**config.mk**
```make
export PLATFORM = asap7
export DESIGN_NAME = oam_dma_controller
export DESIGN_NICKNAME = d
export VERILOG_FILES = /design/src/rtl/oam_dma_controller.sv
export SDC_FILE = /design/constraint.sdc
export NUM_CORES = 1
export LEC_CHECK = 0
export ABC_AREA = 1
export BUFFER_PORTS_ARGS = -buffer_cell BUFx2_ASAP7_75t_R
export CORE_AREA = 1 1 8.1 10
export CORNER = BC
export CTS_BUF_LIST = BUFx8_ASAP7_75t_R
export CTS_CLUSTER_DIAMETER = 8
export CTS_CLUSTER_SIZE = 8
export DETAILED_ROUTE_END_ITERATION = 16
export DIE_AREA = 0 0 9.1 11
export PLACE_DENSITY = 0.87
export REMOVE_ABC_BUFFERS = 1
export SYNTH_ARGS = -nofsm -noshare
export SYNTH_HDL_FRONTEND = slang
export SYNTH_SLANG_ARGS = --single-unit
export TNS_END_PERCENT = 1
```
**constraint.sdc**
```tcl
# times in ps, capacitances in fF
create_clock -name clock -period 285 [get_ports clock]
set_input_delay 14.25 -clock clock [delete_from_list [all_inputs] [get_ports clock]]
set_output_delay 14.25 -clock clock [all_outputs]
set_load 2 [all_outputs]
```
**src/rtl/oam_dma_controller.sv**
```systemverilog
// oam_dma_controller: OAM DMA bus master; copies BYTES_PER_XFER bytes from {src_hi,8'h00} to DEST_BASE.
// Optional macro OAM_DMA_HRAM_PASSTHRU_EN lets CPU HRAM accesses through during DMA, stalling the copy.
module oam_dma_controller #(
    parameter int          BYTES_PER_XFER = 160,
    parameter logic [15:0] DEST_BASE      = 16'hFE00,
    parameter int          RD_LATENCY     = 1,
    parameter int          START_DELAY    = 1
) (
    input  logic        clock,
    input  logic        reset,
    input  logic [15:0] A_cpu,
    input  logic [7:0]  Di_cpu,
    output logic [7:0]  Do_cpu,
    input  logic        rd_cpu_n,
    input  logic        wr_cpu_n,
    output logic [15:0] A,
    output logic [7:0]  Do,
    input  logic [7:0]  Di,
    output logic        rd_n,
    output logic        wr_n,
    output logic        dma_active
);
    typedef enum logic [1:0] {IDLE, DELAY, READ, WRITE} state_t;
    localparam logic [8:0] LAST_IDX = 9'(BYTES_PER_XFER);
    localparam logic [2:0] DLY_LAST = 3'(START_DELAY > 0 ? START_DELAY - 1 : 0);
    localparam logic [1:0] LAT_LAST = 2'(RD_LATENCY - 1);
    localparam state_t START_STATE = START_DELAY > 0 ? DELAY : READ;
    state_t state, state_nx;
    logic [7:0] src_hi, src_hi_nx, idx, idx_nx, data_q, data_nx;
    logic [2:0] dly_cnt, dly_nx;
    logic [1:0] lat_cnt, lat_nx;
    logic reg_wr, reg_rd, owns, stall, bus_cpu;
    logic [8:0] idx_inc;
    assign reg_wr = !wr_cpu_n && A_cpu == 16'hFF46;
    assign reg_rd = !rd_cpu_n && A_cpu == 16'hFF46;
    assign owns = state == READ || state == WRITE;
`ifdef OAM_DMA_HRAM_PASSTHRU_EN
    assign stall = owns && (!rd_cpu_n || !wr_cpu_n) && A_cpu >= 16'hFF80 && A_cpu != 16'hFFFF;
`else
    assign stall = 1'b0;
`endif
    // the CPU owns the bus outside READ/WRITE, and for a stalled HRAM cycle
    assign bus_cpu = !owns || stall;
    assign idx_inc = {1'b0, idx} + 9'd1;
    assign dma_active = state != IDLE;
    assign A = bus_cpu ? A_cpu : state == READ ? {src_hi, idx} : DEST_BASE + {8'h00, idx};
    assign Do = bus_cpu ? Di_cpu : state == READ ? 8'hFF : data_q;
    assign rd_n = bus_cpu ? rd_cpu_n : state != READ;
    assign wr_n = bus_cpu ? wr_cpu_n : state != WRITE;
    assign Do_cpu = reg_rd ? src_hi : bus_cpu ? Di : 8'hFF;
    always_comb begin
        state_nx = state;
        src_hi_nx = src_hi;
        idx_nx = idx;
        data_nx = data_q;
        dly_nx = dly_cnt;
        lat_nx = lat_cnt;
        if (reg_wr) begin
            src_hi_nx = Di_cpu;
            idx_nx = 8'h00;
            dly_nx = 3'd0;
            lat_nx = 2'd0;
            state_nx = START_STATE;
        end else if (!stall) begin
            case (state)
                DELAY: begin
                    dly_nx = dly_cnt == DLY_LAST ? 3'd0 : dly_cnt + 3'd1;
                    state_nx = dly_cnt == DLY_LAST ? READ : DELAY;
                end
                READ: begin
                    lat_nx = lat_cnt == LAT_LAST ? 2'd0 : lat_cnt + 2'd1;
                    data_nx = lat_cnt == LAT_LAST ? Di : data_q;
                    state_nx = lat_cnt == LAT_LAST ? WRITE : READ;
                end
                WRITE: begin
                    idx_nx = idx_inc[7:0];
                    state_nx = idx_inc == LAST_IDX ? IDLE : READ;
                end
                default: ;
            endcase
        end
    end
    always_ff @(posedge clock or posedge reset) begin
        if (reset) begin
            state <= IDLE;
            src_hi <= 8'h00;
            idx <= 8'h00;
            data_q <= 8'h00;
            dly_cnt <= 3'd0;
            lat_cnt <= 2'd0;
        end else begin
            state <= state_nx;
            src_hi <= src_hi_nx;
            idx <= idx_nx;
            data_q <= data_nx;
            dly_cnt <= dly_nx;
            lat_cnt <= lat_nx;
        end
    end
endmodule

```
**asap7_excerpts/config.mk**
```make
# Some lines of asap7/config.mk
# The design's config.mk overrides what is set with ?=.
export DONT_USE_CELLS          = *x1p*_ASAP7* *xp*_ASAP7*
export DONT_USE_CELLS          += SDF* ICG*
export IO_PLACER_H             ?= M4
export IO_PLACER_V             ?= M5
export MIN_ROUTING_LAYER       ?= M2
export MIN_CLK_ROUTING_LAYER   ?= M4
export MAX_ROUTING_LAYER       ?= M7
```
**asap7_excerpts/tech.lef**
```lef
# Some lines of asap7/lef/asap7_tech_1x_201209.lef
LAYER M2
  TYPE ROUTING ;
  DIRECTION HORIZONTAL ;
  WIDTH 0.018 ;
  PITCH 0.045 0.036 ;
END M2
LAYER M3
  TYPE ROUTING ;
  DIRECTION VERTICAL ;
  PITCH 0.036 ;
  WIDTH 0.018 ;
END M3
LAYER M4
  TYPE ROUTING ;
  DIRECTION HORIZONTAL ;
  PITCH 0.048 ;
  WIDTH 0.024 ;
END M4
LAYER M5
  TYPE ROUTING ;
  DIRECTION VERTICAL ;
  PITCH 0.048 ;
  WIDTH 0.024 ;
END M5
LAYER M6
  TYPE ROUTING ;
  DIRECTION HORIZONTAL ;
  PITCH 0.064 ;
  WIDTH 0.032 ;
END M6
LAYER M7
  TYPE ROUTING ;
  DIRECTION VERTICAL ;
  PITCH 0.064 ;
  WIDTH 0.032 ;
  TYPE ROUTING ;
  DIRECTION VERTICAL ;
END M7
# Some lines of asap7/lef/asap7sc7p5t_28_R_1x_220121a.lef
SITE asap7sc7p5t
  CLASS CORE ;
  SIZE 0.054 BY 0.270 ;
END asap7sc7p5t
```
**asap7_excerpts/setRC.tcl**
```tcl
# Some lines of asap7/setRC.tcl
# Resistance in kohm and capacitance in fF, per um of wire. Final timing uses extracted values instead.
set_layer_rc -layer M2 -resistance 4.62311E-02 -capacitance 1.84542E-01
set_layer_rc -layer M3 -resistance 3.63251E-02 -capacitance 1.53955E-01
set_layer_rc -layer M4 -resistance 2.03083E-02 -capacitance 1.89434E-01
set_layer_rc -layer M5 -resistance 1.93005E-02 -capacitance 1.71593E-01
set_layer_rc -layer M6 -resistance 1.18619E-02 -capacitance 1.76146E-01
set_layer_rc -layer M7 -resistance 1.25311E-02 -capacitance 1.47030E-01
set_wire_rc -signal -resistance 3.23151E-02 -capacitance 1.73323E-01
set_wire_rc -clock -resistance 5.13971E-02 -capacitance 1.44549E-01
```
**asap7_excerpts/cells.lib**
```liberty
/* An excerpt, not the whole library; the values are those that the flow read. Cells: for some kinds
   of gate, the type with the most total area after synthesis (run 1). It also covers part of the
   worst setup path after synthesis (run 1). Delay tables are given for some arcs of that path, cut
   to the rows and columns near its slews and loads. Of an arc's conditions, only those that set its
   delay on the path are kept. Units and nominal conditions, the same in each file, are given once.
   Other cells, attributes and tables are omitted. */
/* asap7/lib/NLDM/asap7sc7p5t_AO_RVT_FF_nldm_211120.lib.gz */
library (asap7sc7p5t_AO_RVT_FF_nldm_211120) {
  delay_model : table_lookup;
  capacitive_load_unit (1,ff);
  leakage_power_unit : "1pW";
  time_unit : "1ps";
  voltage_unit : "1V";
  nom_temperature : 0;
  nom_voltage : 0.77;
  operating_conditions (PVT_0P77V_0C) {
    process : 1;
    temperature : 0;
    voltage : 0.77;
  }
  lu_table_template (delay_template_7x7_x1) {
    variable_1 : input_net_transition;
    variable_2 : total_output_net_capacitance;
  }
  cell (AOI21x1_ASAP7_75t_R) {
    area : 0.11664;
    leakage_power () {
      value : 80.7926;
    }
    pin (Y) {
      direction : output;
      function : "(!A1 * !B) + (!A2 * !B)";
      timing () {
        related_pin : "B";
        timing_sense : negative_unate;
        timing_type : combinational;
        when : "(A1 * !A2)";
        cell_rise (delay_template_7x7_x1) {
          index_1 ("5, 10, 20");
          index_2 ("5.76, 11.52, 23.04");
          values ( \
            "20.5693, 35.1955, 64.3612", \
            "22.0752, 36.696, 65.8836", \
            "25.2913, 39.8242, 68.9943" \
          );
        }
      }
    }
    pin (A1) {
      direction : input;
      capacitance : 1.23979;
    }
    pin (A2) {
      direction : input;
      capacitance : 1.08977;
    }
    pin (B) {
      direction : input;
      capacitance : 1.24162;
    }
  }
}
/* asap7/lib/NLDM/asap7sc7p5t_INVBUF_RVT_FF_nldm_220122.lib.gz */
library (asap7sc7p5t_INVBUF_RVT_FF_nldm_211120) {
  lu_table_template (delay_template_7x7_x1) {
    variable_1 : input_net_transition;
    variable_2 : total_output_net_capacitance;
  }
  cell (INVx1_ASAP7_75t_R) {
    area : 0.04374;
    leakage_power () {
      value : 32.6162;
    }
    pin (Y) {
      direction : output;
      function : "!A";
    }
    pin (A) {
      direction : input;
      capacitance : 0.683716;
    }
  }
  cell (INVx2_ASAP7_75t_R) {
    area : 0.05832;
    pin (Y) {
      direction : output;
      function : "!A";
      timing () {
        related_pin : "A";
        timing_sense : negative_unate;
        timing_type : combinational;
        cell_fall (delay_template_7x7_x1) {
          index_1 ("20, 40, 80, 160");
          index_2 ("1.44, 2.88");
          values ( \
            "7.02784, 9.84565", \
            "8.81972, 12.6278", \
            "10.8972, 15.9492", \
            "13.0908, 19.7824" \
          );
        }
      }
    }
    pin (A) {
      direction : input;
      capacitance : 1.32045;
    }
  }
}
/* asap7/lib/NLDM/asap7sc7p5t_SIMPLE_RVT_FF_nldm_211120.lib.gz */
library (asap7sc7p5t_SIMPLE_RVT_FF_nldm_250407) {
  lu_table_template (delay_template_7x7) {
    variable_1 : input_net_transition;
    variable_2 : total_output_net_capacitance;
  }
  cell (NAND2x1_ASAP7_75t_R) {
    area : 0.08748;
    cell_leakage_power : 73.0228;
    leakage_power () {
      value : 73.0228;
    }
    pin (Y) {
      direction : output;
      function : "(!A) + (!B)";
      timing () {
        related_pin : "B";
        timing_sense : negative_unate;
        timing_type : combinational;
        cell_fall (delay_template_7x7) {
          index_1 ("40, 80, 160");
          index_2 ("0.72, 1.44");
          values ( \
            "9.01385, 12.2779", \
            "10.4924, 14.7092", \
            "11.2839, 16.9624" \
          );
        }
      }
    }
    pin (A) {
      direction : input;
      capacitance : 1.07898;
    }
    pin (B) {
      direction : input;
      capacitance : 1.08055;
    }
  }
  cell (NOR2x1_ASAP7_75t_R) {
    area : 0.08748;
    cell_leakage_power : 45.8729;
    leakage_power () {
      value : 45.8729;
    }
    pin (Y) {
      direction : output;
      function : "(!A * !B)";
      timing () {
        related_pin : "B";
        timing_sense : negative_unate;
        timing_type : combinational;
        cell_rise (delay_template_7x7) {
          index_1 ("10, 20");
          index_2 ("0.72, 1.44");
          values ( \
            "7.35075, 9.4301", \
            "9.11875, 11.9025" \
          );
        }
      }
    }
    pin (A) {
      direction : input;
      capacitance : 1.08944;
    }
    pin (B) {
      direction : input;
      capacitance : 1.10419;
    }
  }
}
/* asap7/lib/NLDM/asap7sc7p5t_SEQ_RVT_FF_nldm_220123.lib */
library (asap7sc7p5t_SEQ_RVT_FF_nldm_220123) {
  lu_table_template (delay_template_7x7) {
    variable_1 : input_net_transition;
    variable_2 : total_output_net_capacitance;
  }
  cell (DFFASRHQNx1_ASAP7_75t_R) {
    area : 0.37908;
    leakage_power () {
      value : 190.671;
    }
    pin (QN) {
      direction : output;
      function : "IQN";
      timing () {
        related_pin : "CLK";
        timing_sense : non_unate;
        timing_type : rising_edge;
        cell_rise (delay_template_7x7) {
          index_1 ("5, 10");
          index_2 ("2.88, 5.76");
          values ( \
            "46.3054, 55.9834", \
            "47.8334, 57.5094" \
          );
        }
      }
    }
    pin (CLK) {
      direction : input;
      capacitance : 0.503152;
    }
    pin (D) {
      direction : input;
      capacitance : 0.623429;
    }
    pin (RESETN) {
      direction : input;
      capacitance : 0.802909;
    }
    pin (SETN) {
      direction : input;
      capacitance : 1.16446;
    }
    ff (IQN,IQNN) {
      clear : "!SETN";
      clocked_on : "CLK";
      next_state : "!D";
      preset : "!RESETN";
    }
  }
}
```
Use of the excerpt's cells after synthesis (run 1).
Instances and area: DFFASRHQNx1 (number 31, total area 11.751 um^2); NAND2x1 (number 59, total area 5.161 um^2); AOI21x1 (number 24, total area 2.799 um^2); NOR2x1 (number 30, total area 2.624 um^2); INVx1 (number 43, total area 1.881 um^2); INVx2 (number 7, total area 0.408 um^2); types not in the excerpt (19) (number 100, total area 11.431 um^2); all cells (number 294, total area 36.056 um^2).

Slew, load and delay along the worst setup path after synthesis (run 1). No wires, ideal clock.

Path kind: flip-flop to flip-flop. Launch clock arrival: 0.0 ps.

Arc by arc: DFFASRHQNx1 (arc CLK->QN, transitions rise->rise, input slew 0.0 ps, load capacitance 5.35 fF, cell delay 53.1 ps); INVx2 (arc A->Y, transitions rise->fall, input slew 41.5 ps, load capacitance 2.82 fF, cell delay 12.6 ps); NOR2x1 (arc B->Y, transitions fall->rise, input slew 15.6 ps, load capacitance 1.23 fF, cell delay 10.1 ps); AND3x1 (arc A->Y, transitions rise->rise, input slew 14.0 ps, load capacitance 2.70 fF, cell delay 24.8 ps); INVx2 (arc A->Y, transitions rise->fall, input slew 20.6 ps, load capacitance 2.58 fF, cell delay 9.3 ps); AOI21x1 (arc B->Y, transitions fall->rise, input slew 11.2 ps, load capacitance 8.63 fF, cell delay 29.7 ps); NAND2x1 (arc B->Y, transitions rise->fall, input slew 54.4 ps, load capacitance 1.05 fF, cell delay 11.2 ps); NAND2x1 (arc A->Y, transitions fall->rise, input slew 16.0 ps, load capacitance 0.62 fF, cell delay 10.8 ps).

Data arrival time: 161.7 ps. Data required time: 269.9 ps. Setup slack: 108.3 ps.

==> results of run 1 <==
## synth_stat cells, types with 2 or more instances
cell	number	share of area
NAND2x1	59	0.14
INVx1	43	0.052
DFFASRHQNx1	31	0.33
NOR2x1	30	0.073
AOI21x1	24	0.078
AO21x1	18	0.044
AOI22x1	15	0.061
OAI21x1	12	0.039
OR2x2	10	0.024
AND3x1	8	0.019
BUFx2	7	0.014
INVx2	7	0.011
XOR2x2	5	0.022
AOI211x1	3	0.015
BUFx6f	3	0.012
NAND2x2	3	0.012
NAND3x1	3	0.013
AND2x2	2	0.0049
BUFx3	2	0.0049
NOR2x2	2	0.0081
OR4x1	2	0.0057
XNOR2x2	2	0.0089
## logic make-up after synthesis
family / Yosys count / synth area share
AND/OR/NAND/NOR: 120 / 0.308
AO/OA/AOI/OAI: 73 / 0.239
buffers and inverters: 62 / 0.0946
flip-flops: 31 / 0.326
XOR/XNOR: 7 / 0.0311
other: 1 / 0.00121
## cell type report
class / instances / area, um^2 / share of cell area
Tie cell: 31 / 1.36 / 0.0294
Sequential cell: 31 / 11.8 / 0.255
Multi-Input combinational cell: 200 / 20.8 / 0.452
Inverter: 50 / 2.29 / 0.0496
Clock inverter: 1 / 0.0437 / 0.000948
Tap cell: 66 / 1.92 / 0.0417
Clock buffer: 7 / 1.22 / 0.0265
Timing Repair Buffer: 91 / 6.71 / 0.145
## flip-flops by register name, summed over array words and instances, names as in the netlist
register and count:
data_q 8, dly_cnt 3, idx 8, lat_cnt 2
src_hi 8, state 2
## worst paths after layout
check,depth (start not counted),slack (ps),startpoint,end
min in group asynchronous,2,24,reset,lat_cnt[0]
hold reg to reg,1,48,lat_cnt[0],lat_cnt[0]
setup reg to reg,7,86,state[0],data_q[6]
hold / removal,4,6,Di[0],data_q[0]
max in group asynchronous,2,223,reset,idx[1]
setup / recovery,5,62,state[1],Do_cpu[7]
## worst max-delay path, stage by stage, from the launching register on
cell and delay, ps:
DFFASRHQNx1 64, INVx1 43, OR2x2 25, AOI21x1 8
AOI21x1 12, BUFx2 17
## power by group
| part | internal (mW) | switching, mW | total [mW] |
|---|---|---|---|
| clock network | 0.111 | 0.0594 | 0.171 |
| registers | 0.203 | 0.0479 | 0.251 |
| logic | 0.167 | 0.225 | 0.392 |
| total | 0.481 | 0.332 | 0.814 |
## per-layer routing
layer,track usage,wire [um],vias up
M7,0,0,-
M6,0,0,0
M5,0.0343,33,0
M4,0.0401,102,40
M3,0.220,423,211
M2,0.208,239,1516
M1,-,-,1127
==> metrics, run 1 <==
Max Slew Vio Count 0; Detailed Route WL between 700 and 800 um; total gr overflow 0; worst-path maximum fanout 11; DRC violations left 0; placed cell count roughly 450; Data required, critical path about 270 ps; skew final approximately 1.2 ps; initial drt markers just under 70; ANT cells 0; Clock Latency Late Sink around 35 ps; register bit total from synthesis 31; clock-pin slew on the worst setup and hold paths roughly 10 ps; Die ar. approximately 100 um^2; most frequent cells in the layout 86 x BUFx2, 59 x NAND2x1, 44 x INVx1; Power Density 17600 nW/um^2; CTS buffer count 5; setup slack after layout roughly 62 ps; Worst Max-Slew Pin Slew about 210 ps; Ys Warns 1; largest net degree at the start of global routing 32; Final setup viols 0; vias per cell 6.07; Post-CTS Hold Buffers 16; routed len/inst between 1.5 and 2 um; unrepaired setup endpoints after global routing no; status finished clean; design area approximately 46 um^2; overall routing resource usage 0.103; Die W ~9.1 um; fill count 325; Setup WS pre-CTS 86.3 ps; post-layout util 0.732; CTS root buf BUFx8; DP Area between 40 and 50 um^2; Worst IR Drop VDD 4.57 mV; post-CTS setup buffers 0; number of library cell types mapped by synthesis 25; crit end category output port; ANT nets after route 0; sequential area share after synthesis 0.326; share of layout cells above drive strength 1 0.314; Finished Layout Cells about 480; vias in the first global route around 2900; CP startpoint kind register; max-capacitance violation count 0; relative slew slack 0.350; hold slack roughly 6.4 ps; most common cell after layout, fill and taps aside BUFx2; hpwl dp slightly above 600 um; final worst path period share 0.782; Pwr Total ~0.81 mW; GP Congestion between 0.5 and 0.6; H-tree level count 2; Post-Syn Area between 30 and 40 um^2; Worst Path Class, Setup register to output port; Synth Instances between 200 and 300; post-layout min period approximately 220 ps; # rows 33; first-pass GRT wire length between 1 and 1.5 mm; endpoints failing hold 0; Synth Flop Type DFFASRHQNx1; Pre-antenna DRT Iters 4; clock sink total 31; static leakage 27.4 nW; I/O pin count between 70 and 80; post-synthesis async set-or-reset flop share 1.00; via count ~2900; min-delay worst type input port to register; post-cts sizing count 0; Initial Util 0.572; core area about 63 um^2; port buffer count 70; Highest Clock Rate 4490 MHz; Crit path arrival time approximately 210 ps; Mean Syn Cell Area between 0.1 and 0.15 um^2; area growth from synthesis to layout 28.0%; sum of negative setup slack 0 ps; # nets final 446; Die Y 11 um; Max clock buf depth 2; CTS tree done
(Power assumes the default switching activity.)
==> run 2: changes to the inputs <==
--- a/config.mk
+++ b/config.mk
@@ -5,16 +5,16 @@
 export SDC_FILE = /design/constraint.sdc
 export NUM_CORES = 1
 export LEC_CHECK = 0
-export ABC_AREA = 1
+export ABC_AREA = 0
 export BUFFER_PORTS_ARGS = -buffer_cell BUFx2_ASAP7_75t_R
-export CORE_AREA = 1 1 8.1 10
+export CORE_AREA = 1 1 8.1 10.1
 export CORNER = BC
 export CTS_BUF_LIST = BUFx8_ASAP7_75t_R
 export CTS_CLUSTER_DIAMETER = 8
 export CTS_CLUSTER_SIZE = 8
 export DETAILED_ROUTE_END_ITERATION = 16
-export DIE_AREA = 0 0 9.1 11
-export PLACE_DENSITY = 0.87
+export DIE_AREA = 0 0 9.1 11.1
+export PLACE_DENSITY = 0.81
 export REMOVE_ABC_BUFFERS = 1
 export SYNTH_ARGS = -nofsm -noshare
 export SYNTH_HDL_FRONTEND = slang
==> constraint.sdc (replaced) <==
# times in ps, capacitances in fF
create_clock -name clock -period 230 [get_ports clock]
set_input_delay 11.5 -clock clock [delete_from_list [all_inputs] [get_ports clock]]
set_output_delay 11.5 -clock clock [all_outputs]
set_load 2 [all_outputs]
==> run 2 against run 1 <==
Effect of this change:
- the run now ends with negative hold slack unresolved
- global-route usage is 0.28 points lower
- sequential share of layout area grew 2.7 points
- area after synthesis is 7.4% lower
- clock power rose by 12%
- via count is 1.6% higher
- largest power group is now the clock network
==> metrics, run 2 <==
static leakage 26.4 nW; Worst Max-Slew Pin Slew 83.1 ps; post-CTS setup buffers 0; Worst IR Drop VDD 4.09 mV; share of total power in combinational logic 0.230; Clock Latency Late Sink about 36 ps; Clock Power Share 0.398; placed cell count 417; Max clock buf depth 2; ANT cells 0; I/O pin count a little over 70; clock sink total 31; relative slew slack 0.740; area growth from synthesis to layout 25.2%; crit end category register; commonest cells in the netlist 32 x OA21x2, 31 x DFFASRHQNx1, 28 x INVx1, 26 x OR5x1, 20 x OR3x1; status complete, but fails checks; Initial Util 0.530; share of layout cells above drive strength 1 0.453; Crit path arrival time 219 ps; via count around 2900; Die W ~9.1 um; Sw Ratio 0.304; Max Slew Vio Count 0; initial drt markers 57; Top Registers data_q x8, idx x8, src_hi x8; CTS tree done; largest net degree at the start of global routing 32; post-layout util 0.663; DRC violations left 0; sequential share of power 0.373; Mean Syn Cell Area ~0.13 um^2; ANT nets after route 0; unrepaired setup endpoints after global routing no; skew final 1.83 ps; failing checks negative hold slack; Die ar. between 100 and 150 um^2; max-capacitance violation count 0; port buffer count 70; # rows 33; most frequent cells in the layout 70 x BUFx2, 32 x OA21x2, 31 x DFFASRHQNx1, 31 x TIEHIx1, 28 x INVx1; Final setup viols 0; min-delay worst type input port to asynchronous set/reset pin; Pre-antenna DRT Iters 4; GP Congestion roughly 0.55; overall routing resource usage 0.100; worst-path maximum fanout 5; area leader, netlist DFFASRHQNx1; Ys Warns 1; routed len/inst 1.88 um; Setup WS pre-CTS about 36 ps; core area 63.0 um^2; top-count cell post-synth OA21x2; Int Power approximately 0.34 mW; Synth top area share 0.352; Detailed Route WL 798 um; H-tree level count 2; Finished Layout Cells between 400 and 500; # nets final 394; vias in the first global route 2847; Die Y roughly 11 um; Synth Instances 264; total gr overflow 0; Highest Clock Rate ~5000 MHz; setup slack after layout approximately 33 ps; vias per cell about 6.9; register bit total from synthesis 31; sequential area share after synthesis 0.352; CTS buffer count 5; Post-CTS Hold Buffers 0; CTS root buf BUFx8; post-layout min period 197 ps; Synth Flop Type DFFASRHQNx1; final worst path period share 0.856; Synth area leaders DFFASRHQNx1 35%, OA21x2 9.8%, OR5x1 9.1%; endpoints failing hold 3; crit path cell chain OR5x1 -> OR5x1 -> XOR2x2 -> AND2x4; Data required, critical path approximately 250 ps; Post-Syn Area 33.4 um^2; CP startpoint kind register; post-synthesis async set-or-reset flop share 1.00; Critical-path top delay cell DFFASRHQNx1; switching pwr between 0.1 and 0.15 mW; slowest stage delay, CP roughly 55 ps; CP most frequent cell OR5x1; Worst Path Class, Setup register to register; number of library cell types mapped by synthesis 32; hold slack -0.821 ps; first-pass GRT wire length between 1 and 1.5 mm; Power Density 11600 nW/um^2; hpwl dp 598 um; clock-pin slew on the worst setup and hold paths ~11 ps; post-cts sizing count 0; Pwr Total just under 0.5 mW; most common cell after layout, fill and taps aside BUFx2; fill count approximately 360
[run 2: changes by cell type after synthesis, moves of 19 or more]
cell	change
NAND2x1	-46
OA21x2	+32
OR5x1	+26
AOI21x1	-23
OR3x1	+20
NOR2x1	-19
[run 2: layer usage]
| metal | wire [um] | global-route usage | part of all wire |
|---|---|---|---|
| M2 | 249 | 0.214 | 0.31 |
| M3 | 406 | 0.208 | 0.51 |
| M4 | 99 | 0.0310 | 0.12 |
| M5 | 42 | 0.0368 | 0.053 |
| M6 | 0 | 0 | 0 |
| M7 | 0 | 0 | 0 |
[run 2: metrics by stage]
step	TNS (ps)	cell area, um^2
2_1_floorplan	-1949	32.8
3_3_place_gp	0	40.7
3_5_place_dp	0	40.7
4_1_cts	0	41.8
5_1_grt	0	41.8
6_report	0	41.8
[run 2: worst paths after layout]
| check | from | depth (start not counted) | slack (ps) | end |
|---|---|---|---|---|
| worst min register to register | src_hi[2] | 2 | 51 | src_hi[2] |
| min in group clock | Di[2] | 3 | 12 | data_q[2] |
| worst min-delay path | reset | 3 | -0.8 | dly_cnt[1] |
| max in group asynchronous | reset | 3 | 210 | data_q[6] |
| worst max-delay path | state[0] | 4 | 33 | idx[7] |
| worst max register to register | state[0] | 4 | 33 | idx[7] |
[run 2: critical path, delay by kind of cell (launching register included)]
family	cells	cell delay, ps
and+or+nand+nor	3	100
DFF	1	55
xor gates and xnor gates	1	27
[run 2: layout make-up]
class                   count  area (um^2)  share of cell area
multi-input cells         180         18.4               0.440
well taps                  66         1.92              0.0461
repair buffers             80         5.98               0.143
clock inverters             1       0.0583             0.00140
flip-flops and latches     31         11.8               0.281
inverters                  29         1.28              0.0307
clock buffers               6         1.05              0.0251
tie cells                  31         1.36              0.0325
[run 2: power groups by stage]
stage	Clock [mW]	Combinational, mW	Sequential [mW]
floorplan	0	0.0703	0.180
global placement	0	0.109	0.182
detailed placement	0	0.110	0.182
CTS	0.192	0.111	0.180
global route	0.197	0.116	0.181
finish	0.192	0.111	0.180
[run 2: cell families after synthesis]
group,synth area share
buffers and inverters,0.0961
DFF,0.352
other,0.00131
xor gates and xnor gates,0.0288
and+or+nand+nor,0.339
AOI/OAI and AO/OA,0.183
==> run 3: changes to the inputs <==
--- a/config.mk
+++ b/config.mk
@@ -5,16 +5,16 @@
 export SDC_FILE = /design/constraint.sdc
 export NUM_CORES = 1
 export LEC_CHECK = 0
-export ABC_AREA = 0
+export ABC_AREA = 1
 export BUFFER_PORTS_ARGS = -buffer_cell BUFx2_ASAP7_75t_R
-export CORE_AREA = 1 1 8.1 10.1
+export CORE_AREA = 1 1 8.3 10.3
 export CORNER = BC
 export CTS_BUF_LIST = BUFx8_ASAP7_75t_R
 export CTS_CLUSTER_DIAMETER = 8
 export CTS_CLUSTER_SIZE = 8
 export DETAILED_ROUTE_END_ITERATION = 16
-export DIE_AREA = 0 0 9.1 11.1
-export PLACE_DENSITY = 0.81
+export DIE_AREA = 0 0 9.3 11.3
+export PLACE_DENSITY = 0.83
 export REMOVE_ABC_BUFFERS = 1
 export SYNTH_ARGS = -nofsm -noshare
 export SYNTH_HDL_FRONTEND = slang
==> run 3 against run 2 <==
Effect of this change:
- the flow now finishes without violations
- combinational power grew to 4.4 times the previous value
- cell count up 14%
- clock skew down 0.46 ps
- first-iteration DRC count shrank 53%
- critical path depth rose by 2
- sequential power is 73% higher
- sequential share of layout area decreased by 2.9 points
- utilization grew 3.7 points
- worst hold slack better by 2.9 ps
- critical endpoint is now Do_cpu[3]
==> metrics, run 3 (same netlist as run 1, synthesis figures left out) <==
total gr overflow 0; Detailed Route WL 800 um; final worst path period share 0.951; core area 66.4 um^2; Clock Latency Late Sink around 36 ps; DP Area around 44 um^2; area growth from synthesis to layout 29.0%; max-capacitance violation count 0; first-pass GRT wire length 1.31 mm; post-cts sizing count 0; static leakage 27.7 nW; hpwl dp about 650 um; H-tree level count 2; vias per cell a little under 6; initial drt markers 27; endpoints failing hold 0; overall routing resource usage 0.0977; largest net degree at the start of global routing 25; Worst IR Drop VDD 6.16 mV; Worst Max-Slew Pin Slew 92.0 ps; vias in the first global route about 2800; port buffer count 70; Die ar. 105 um^2; # rows 34; min-delay worst type input port to register; sum of negative setup slack 0 ps; M2 WL about 270 um; skew final around 1.4 ps; via count slightly below 3000; relative slew slack 0.712; most common cell after layout, fill and taps aside BUFx2; # nets final between 400 and 500; ANT nets after route 0; CTS buffer count 5; Power Density 21000 nW/um^2; Max clock buf depth 2; Pwr Total a little under 1 mW; Final setup viols 0; Worst Path Class, Setup register to output port; M4 Use GR 0.0295; Initial Util 0.543; Top Registers data_q x8, idx x8, src_hi x8; Die Y around 11 um; CTS tree done; post-CTS setup buffers 0; design area 46.5 um^2; GP Congestion about 0.52; Max Slew Vio Count 0; Data required, critical path between 200 and 250 ps; ANT cells 0; most frequent cells in the layout 87 x BUFx2, 59 x NAND2x1, 43 x INVx1; post-layout min period 219 ps; wire length on M3 between 400 and 500 um; Pre-antenna DRT Iters 2; status finished clean; unrepaired setup endpoints after global routing no; global routing usage on M3 0.211; post-layout util 0.700; Highest Clock Rate between 4000 and 5000 MHz; global routing M2 resource utilization 0.203; CTS root buf BUFx8; WL M4 roughly 84 um; routed len/inst between 1.5 and 2 um; clock-pin slew on the worst setup and hold paths between 10 and 15 ps; crit end category output port; share of layout cells above drive strength 1 0.326; worst-path maximum fanout 11; GR peak layer M3; Crit path arrival time 207 ps; DRC violations left 0; Die W roughly 9.3 um; CP startpoint kind register; clock sink total 31; I/O pin count 71
## run 3: changes by cell type in the layout (fill, tap and decap cells not counted), moves of 7 or more
cell     previous run  this run
OR3x1              20         0
OA21x2             32         0
AOI22x1             0        15
OA211x2             8         0
OR5x1              26         0
AO21x1             11        18
INVx1              28        43
NAND2x1            13        59
NOR2x1             11        30
BUFx2              70        87
OAI21x1             4        12
AOI21x1             1        24
INVx2               2        10
## run 3: layout make-up
class / instances / area [um^2]
multi-input combinational: 200 / 20.8
fill: 356 / 19.9
sequential: 31 / 11.8
timing repair buffer: 97 / 7.22
inverter: 50 / 2.29
tap: 68 / 1.98
tie: 31 / 1.36
clock buffer: 5 / 0.875
clock inverter: 3 / 0.175
## run 3: per-layer routing
layer	vias to the layer above	share of wire
M1	1139	-
M2	1521	0.34
M3	194	0.52
M4	37	0.11
M5	0	0.039
M6	0	0
M7	-	0
## run 3: stage by stage
stage / hold slack (ps) / worst slack (ps) / std cells
final: 2.04 / 11.2 / 485
after global routing: 2.34 / 2.49 / 485
after CTS: 1.93 / 9.87 / 485
after detailed placement: 28.4 / 38.2 / 460
after global placement: 27.9 / 42.6 / 460
after floorplan: 14.5 / -96.2 / 312
## run 3: final timing paths
check / slack, ps / endpoint / start / cells past startpoint
min in group asynchronous: 6 / dly_cnt[2] / reset / 3
setup / recovery: 11 / Do_cpu[3] / state[1] / 6
hold / removal: 2 / data_q[4] / Di[4] / 4
max in group asynchronous: 161 / idx[7] / reset / 4
setup reg to reg: 35 / data_q[0] / state[0] / 7
hold reg to reg: 47 / lat_cnt[0] / lat_cnt[0] / 1
## run 3: repair_timing
item	CTS	global route
hold buffers	17	0
endpoints found under the hold margin	30	0
endpoints found under the setup margin	0	0
## run 3: power breakdown
| part | total, mW | internal [mW] | switching, mW | leakage (nW) |
|---|---|---|---|---|
| logic | 0.486 | 0.207 | 0.278 | 23.3 |
| registers | 0.311 | 0.251 | 0.0591 | 3.60 |
| clock network | 0.181 | 0.102 | 0.0783 | 0.859 |
| total | 0.977 | 0.561 | 0.416 | 27.7 |
## run 3: critical path, cell delays in order (launching register included)
cell         delay [ps]
DFFASRHQNx1          58
BUFx3                25
INVx1                27
OR2x2                24
AOI21x1               8
AOI21x1              11
BUFx2                17
